[src/rtl/program_sequencer.sv]
// Loader/run sequencer in front of the instruction store: burst-loads words, then steps PC through the program.
// Store writes are registered one cycle after accept; in_ready is a pure state decode and never depends on in_valid.
module program_sequencer #(
  parameter int          ADDR_W      = 5,
  parameter int          DATA_W      = 16,
  parameter logic [3:0]  HALT_OPCODE = 4'b1111
) (
  input  logic              clk,
  input  logic              reset,
  input  logic              load_start,
  input  logic [ADDR_W:0]   load_count,
  input  logic              in_valid,
  input  logic [DATA_W-1:0] in_data,
  input  logic              in_is_instruction,
  output logic              in_ready,
  input  logic              run_start,
  input  logic              halt_req,
  input  logic              exec_busy,
  input  logic [DATA_W-1:0] instruction,
  output logic              load,
  output logic              is_instruction,
  output logic [ADDR_W-1:0] load_address,
  output logic [DATA_W-1:0] cpu_input,
  output logic [ADDR_W-1:0] program_counter,
  output logic              exec_valid,
  output logic              halted,
  output logic              loading
);

  typedef enum logic [1:0] {S_IDLE, S_LOAD, S_RUN, S_HALT} state_t;

  localparam logic [ADDR_W:0]   MAX_COUNT = {1'b1, {ADDR_W{1'b0}}};
  localparam logic [ADDR_W:0]   CNT_ONE   = {{ADDR_W{1'b0}}, 1'b1};
  localparam logic [ADDR_W-1:0] ADDR_ONE  = {{(ADDR_W-1){1'b0}}, 1'b1};
  localparam logic [ADDR_W-1:0] PC_LAST   = {ADDR_W{1'b1}};

  state_t            state;
  logic [ADDR_W:0]   words_left;
  logic [ADDR_W-1:0] instr_addr;
  logic [ADDR_W-1:0] data_addr;
  logic [ADDR_W:0]   burst_len;
  logic              stop_req;
  logic              accept;

  assign stop_req   = (instruction[DATA_W-1 -: 4] == HALT_OPCODE) || halt_req;
  assign in_ready   = (state == S_LOAD);
  assign loading    = (state == S_LOAD);
  assign halted     = (state == S_HALT);
  assign exec_valid = (state == S_RUN) && !stop_req;
  assign accept     = in_valid && in_ready;
  assign burst_len  = (load_count > MAX_COUNT) ? MAX_COUNT : load_count;

  always_ff @(posedge clk or posedge reset) begin
    if (reset) begin
      state           <= S_IDLE;
      words_left      <= '0;
      instr_addr      <= '0;
      data_addr       <= '0;
      load            <= 1'b0;
      is_instruction  <= 1'b0;
      load_address    <= '0;
      cpu_input       <= '0;
      program_counter <= '0;
    end else begin
      load <= 1'b0;
      unique case (state)
        S_IDLE, S_HALT: begin
          // A load request takes priority over run, even an empty one.
          if (load_start) begin
            if (load_count != '0) begin
              state      <= S_LOAD;
              words_left <= burst_len;
              instr_addr <= '0;
              data_addr  <= '0;
            end
          end else if (run_start) begin
            state           <= S_RUN;
            program_counter <= '0;
          end
        end
        S_LOAD: begin
          if (accept) begin
            load           <= 1'b1;
            is_instruction <= in_is_instruction;
            cpu_input      <= in_data;
            if (in_is_instruction) begin
              load_address <= instr_addr;
              instr_addr   <= instr_addr + ADDR_ONE;
            end else begin
              load_address <= data_addr;
              data_addr    <= data_addr + ADDR_ONE;
            end
            words_left <= words_left - CNT_ONE;
            if (words_left == CNT_ONE) state <= S_IDLE;
          end
        end
        S_RUN: begin
          if (stop_req) begin
            state <= S_HALT;
          end else if (!exec_busy) begin
            // The last address halts instead of wrapping back to 0.
            if (program_counter == PC_LAST) state <= S_HALT;
            else program_counter <= program_counter + ADDR_ONE;
          end
        end
        default: state <= S_IDLE;
      endcase
    end
  end

endmodule
[config.mk]
export PLATFORM = ihp-sg13g2
export DESIGN_NAME = program_sequencer
export DESIGN_NICKNAME = d
export VERILOG_FILES = /design/src/rtl/program_sequencer.sv
export SDC_FILE = /design/constraint.sdc
export NUM_CORES = 1
export LEC_CHECK = 0
export BUFFER_PORTS_ARGS = -buffer_cell sg13g2_buf_2
export CAP_MARGIN = 20
export CORE_MARGIN = 20
export CORE_UTILIZATION = 53
export CTS_BUF_LIST = sg13g2_buf_4 sg13g2_buf_8
export CTS_CLUSTER_SIZE = 5
export DETAILED_ROUTE_END_ITERATION = 10
export PLACE_DENSITY = 0.83
export SETUP_SLACK_MARGIN = 0.4
export SYNTH_ARGS = -nofsm -noshare
export SYNTH_HDL_FRONTEND = slang
export SYNTH_SLANG_ARGS = --single-unit
[constraint.sdc]
create_clock -name clk -period 1.38 [get_ports clk]
set_input_delay 0.138 -clock clk [delete_from_list [all_inputs] [get_ports clk]]
set_output_delay 0.138 -clock clk [all_outputs]
set_load 0.02 [all_outputs]
== Word-level counts from Yosys, hierarchy flattened ==
Index checks and enable logic that the tools add are counted.

* Reductions and logical operators: 15
* Magnitude comparators: 1
* Equal/unequal tests: 21
* Add/subtract/negate cells: 4
* Multiplexer cells: 31

{| class="wikitable"
|+ Operators with widths
! operator !! number
|-
| $mux W5 || 12
|-
| $pmux W5 S2 || 3
|-
| $mux W6 || 4
|-
| $ne A2 B2 Y1 const B || 9
|-
| $mux W2 || 8
|-
| $add A5 B1 Y5 const B || 3
|-
| $pmux W6 S2 || 1
|-
| $reduce_and A6 Y1 || 2
|-
| $reduce_and A5 Y1 || 2
|-
| $ne A3 B3 Y1 const B || 3
|-
| $eq A6 B1 Y1 const B || 1
|-
| $gt A6 B6 Y1 const B || 1
|-
| $pmux W2 S3 || 1
|-
| $reduce_bool A6 Y1 || 1
|-
| $sub A6 B1 Y6 const B || 1
|-
| $eq A5 B5 Y1 const B || 1
|-
| $eq A2 B2 Y1 const B || 2
|-
| $eq A4 B4 Y1 const B || 1
|-
| $ne A2 B1 Y1 const B || 2
|-
| $reduce_and A4 Y1 || 1
|-
| $reduce_bool A2 Y1 || 2
|-
| $ne A3 B2 Y1 const B || 1
|-
| $eq A2 B1 Y1 const B || 1
|-
| $logic_and A1 B1 Y1 || 2
|-
| other kinds (6) || 7
|}

* Flip-flop bits (word level): 46
* Input port bits: 46

== Logic depth before layout (Yosys ltp) ==
* Depth in word-level cells: 5
* Depth in mapped cells: 9
* Mapped depth without buffers: 7

== Worst setup path after synthesis ==
No wires, ideal clock.

* Kind: reg-to-reg
* From: register state[0]
* To: register state[0]
* Path buffers: 0
* Library setup time: 0.122 ns
* Path slack: 0.314 ns
* Stages on the path, launching flop included: 6
* Arrival: 0.944 ns
* Required time: 1.258 ns
* Clock period less this slack: 1.066 ns
* Path through: dfrbpq_1 -> nand2b_1 -> nor3_1 -> a22oi_1 -> o21ai_1 -> nand2_1

* Longest elaborated chain between the ends: 4
* Elaborated cells between the ends (all ways): 14

{| class="wikitable"
|+ Ends and longest elaborated chain
! item !! line !! source
|-
| start, declared || 37 || <nowiki>state_t state;</nowiki>
|-
| start signal, assigned || 55 || <nowiki>state <= S_IDLE;</nowiki>
|-
| start signal, assigned || 71 || <nowiki>state <= S_LOAD;</nowiki>
|-
| start signal, assigned || 77 || <nowiki>state <= S_RUN;</nowiki>
|-
| $eq A2 B2 Y1 (tied with other cells) || 66 || <nowiki>unique case (state)</nowiki>
|-
| $reduce_or A2 Y1 or $logic_and A1 B1 Y1 (tied branches) || 66, 50 ||
|-
| $ne A3 B3 Y1 (no line) or $ne A2 B1 Y1 (tied branches) || -- ||
|-
| $reduce_and A6 Y1 (no line) || -- ||
|}

Parallel ways exist; a longest one is shown, timed or not.
A chain may end at the register's enable or synchronous reset.

== Final worst setup path ==
* From: register state[1]
* To: register words_left[2]

* Longest elaborated chain between the ends: 4
* Elaborated cells between the ends (all ways): 11

{| class="wikitable"
|+ Ends and longest elaborated chain
! item !! line !! source
|-
| $eq A2 B2 Y1 (tied with other cells) || 66 ||
|-
| $reduce_or A2 Y1 or $logic_and A1 B1 Y1 (tied branches) || 66, 50 ||
|-
| $ne A2 B2 Y1 (no line) (tied with other cells) || -- ||
|-
| $reduce_and A4 Y1 (no line) || -- ||
|-
| end signal, assigned || 72 || <nowiki>words_left <= burst_len;</nowiki>
|-
| end signal, assigned || 93 || <nowiki>words_left <= words_left - CNT_ONE;</nowiki>
|-
| end, declared || 38 || <nowiki>logic [ADDR_W:0] words_left;</nowiki>
|}

Parallel ways exist; a longest one is shown, timed or not.

==> summary.md <==
| Metric | Value |
|---|---|
| Status | `finished, final reports clean` |
| Clock Skews | `0.008696 ns` |
| CTS clock-pin slew for the worst setup and hold paths | `0.05 ns` |
| Final hold vios | `0` |
| Initial antenna violation count | `0` |
| Vias in the first global route | `2,088` |
| Synthesis-stage register bit count | `46` |
| Count of cell types in the netlist | `30` |
| Clock network power share | `14.9%` |
| First-pass GRT wire length | `13.17 mm` |
| Area contributors post-synth | `dfrbpq_1 (54%), mux2_1 (7.0%), o21ai_1 (5.7%), a21oi_1 (5.5%), nand2_1 (3.2%)` |
| Final WL | `8.782 mm` |
| ANT nets after route | `0` |
| Metal3 routed WL | `3.653 mm` |
| CP required | `1.50 ns` |
| Slew margin rel. | `91.42%` |
| Critical path fanouts, max | `5` |
| Metal4 wire len | `194 um` |
| Chip width | `128.3 um` |
| Placer congestion estimate | `0.5299` |
| Final design utilization | `75.24%` |
| Nets | `394` |
| Synthesized Nets | `277` |
| Syn avg cell area | `17.90 sq um` |
| DR DRC count | `0` |
| CTS root buf | `buf_4` |
| Grt ovf | `0` |
| Gate power share | `20.4%` |
| Reg power frac | `64.7%` |
| Post-layout min period | `1.043 ns` |
| Tapcell Cnt | `0` |
| Cell count after synthesis | `231` |
| CTS Sinks | `46` |
| Arr. time, crit path | `1.16 ns` |
| Metal2 wire length | `4.934 mm` |
| Post-synth top area cell | `dfrbpq_1` |
| H-tree lvl count | `3` |
| DR vias | `2,087` |
| Switching Fraction | `23.43%` |
| Slew @ Worst Pin | `0.2151 ns` |
| Worst setup SP type | `flip-flop` |
| 1st-pass router iterations | `4` |
| Ys flop type | `dfrbpq_1` |
| Ys Warns | `1` |
| Area Growth Syn to Fin | `32.91%` |
| Power Dens Cells | `683.2 nW/um^2` |
| TritonCTS Buffers | `9` |
| DRT iter0 DRCs | `116` |
| Pre-CTS setup slack | `0.2392 ns` |
| Rows | `22` |
| P_leak | `0.1542 uW` |
| PortBufs | `65` |
| Seq/Total Area, Yosys | `54.50%` |
| Die area | `16,470 sq um` |
| Fraction of layout cells with a size suffix above 1 | `35.51%` |
| RSZ-0062 raised after global routing | `true` |
| Tot GR Track Use | `7.177%` |
| Part of the cycle the worst path needs | `75.55%` |
| Count leader, synth | `dfrbpq_1` |
| Core area | `7305 sq um` |
| NetSw | `879.9 uW` |
| CTS tree | `built` |
| Yosys top cell area share | `54.50%` |
| WL per Instance | `24.95 um` |
| CP endpoint kind | `flip-flop` |
| Post-synth design cell area | `4135 sq um` |
| DP HPWL | `6.292 mm` |
| Crit path kind | `flip-flop to flip-flop` |
| Largest net degree at the start of global routing | `9` |
| Clock Path Buffers | `2` |
| Max-slew violation count | `0` |
| Max-fanout violation count | `0` |
| Starting Density | `56.61%` |
| Io pins | `78` |
| Max Cap Violations | `0` |
| Fmax achieved | `959.1 MHz` |
| Peak VDD IR | `3.364 mV` |
| Total negative setup slack | `0 ns` |
| Commonest cells in the netlist | `dfrbpq_1 (46), o21ai_1 (26), a21oi_1 (25), nand2_1 (18)` |
| Final setup fails | `0` |
| Diode count | `0` |
| Tightest Hold Check Type | `input port to flip-flop` |
| Final setup margin | `0.3374 ns` |
| Die height | `128.3 um` |
| Via-to-Cell Ratio | `5.929` |
| Insertion delay to the later sink of the worst-skew pair | `0.23 ns` |
| Internal power | `2875 uW` |
| Hold_buf cts | `0` |
## cell families after synthesis
family | share of synthesized area (%)
flops | 54.50
mux | 7.021
simple gates | 17.90
xor+xnor | 0.3510
buf+inv | 4.695
compound gates | 15.53
## power by group through the flow
stage | Clock (uW) | Combinational (uW) | Sequential, uW
after floorplan | 0 | 384 | 2450
after global placement | 0 | 646 | 2420
after detailed placement | 0 | 665 | 2430
after CTS | 557 | 708 | 2410
after global routing | 617 | 843 | 2460
final | 559 | 764 | 2430
## routing by layer
metal / part of all wire [%] / vias up / GRT usage, %
Metal1: - / 1092 / -
Metal4: 2.2 / 0 / 0
Metal5: 0 / - / 0
Metal3: 42 / 47 / 10.65
Metal2: 56 / 948 / 19.09
## area by class of cell
| class | count | area, sq um |
|---|---|---|
| multi-input combinational | 165 | 1785 |
| clock inverter | 6 | 32.66 |
| timing repair buffer | 115 | 1214 |
| sequential | 46 | 2261 |
| inverter | 11 | 72.58 |
| fill | 318 | 1809 |
| clock buffer | 9 | 130.6 |
## through the flow
step	cell area, sq um	hold WS (ns)	instances	power [uW]
2_1_floorplan	4169	0.2671	231	2839
3_5_place_dp	4810	0.2766	311	3092
4_1_cts	5236	0.08828	344	3678
3_3_place_gp	4810	0.2714	311	3062
6_report	5496	0.08868	352	3755
5_1_grt	5496	0.06762	352	3919
## layout by cell type (no fill, tap or decap), types with 3 or more instances in the layout
cell type / netlist / final
a21o_1: 5 / 5
a21oi_1: 25 / 25
a221oi_1: 3 / 3
a22oi_1: 4 / 4
buf_1: 4 / 29
buf_2: 1 / 73
buf_4: 1 / 10
buf_8: 3 / 10
dfrbpq_1: 46 / 42
dfrbpq_2: 0 / 4
inv_1: 9 / 14
mux2_1: 16 / 16
nand2_1: 18 / 13
nand2_2: 1 / 6
nand2b_1: 6 / 5
nand3_1: 7 / 7
nor2_1: 16 / 15
nor2b_1: 12 / 10
nor3_1: 8 / 4
nor3_2: 0 / 4
nor4_2: 1 / 4
o21ai_1: 26 / 26
## what timing repair did
action                                 4_1_cts  5_1_grt
setup endpoints to repair                   39       44
gates resized for setup                     22       30
setup buffers                               18        8
pin swaps                                    5       15
endpoints found under the hold margin        0        0
## worst max-delay path, cell delays in order (launching register included)
cell      delay, ns
dfrbpq_2       0.20
nand2b_2       0.13
inv_4          0.04
nand2_2        0.08
buf_2          0.11
buf_2          0.09
nor3_2         0.10
a22oi_1        0.11
nor2b_1        0.09
## worst paths after layout
kind / start / endpoint / slack [ns] / depth (start not counted)
min in group asynchronous: reset / cpu_input[5]$_DFFE_PP0P_ / 0.16 / 2
worst min-delay path: in_data[7] / cpu_input[7]$_DFFE_PP0P_ / 0.09 / 2
worst min register to register: load_address[0]$_DFFE_PP0P_ / load_address[0]$_DFFE_PP0P_ / 0.29 / 2
max in group asynchronous: reset / load_address[3]$_DFFE_PP0P_ / 0.77 / 4
worst max-delay path: state[1]$_DFFE_PP0P_ / words_left[2]$_DFFE_PP0P_ / 0.34 / 8
worst max register to register: state[1]$_DFFE_PP0P_ / words_left[2]$_DFFE_PP0P_ / 0.34 / 8
## state kept, by name, indices dropped and copies added, names as in the netlist
register,flops
cpu_input,16
data_addr,5
instr_addr,5
is_instruction,1
load,1
load_address,5
program_counter,5
state,2
words_left,6
Note: power is estimated with default switching activity, not from simulation.
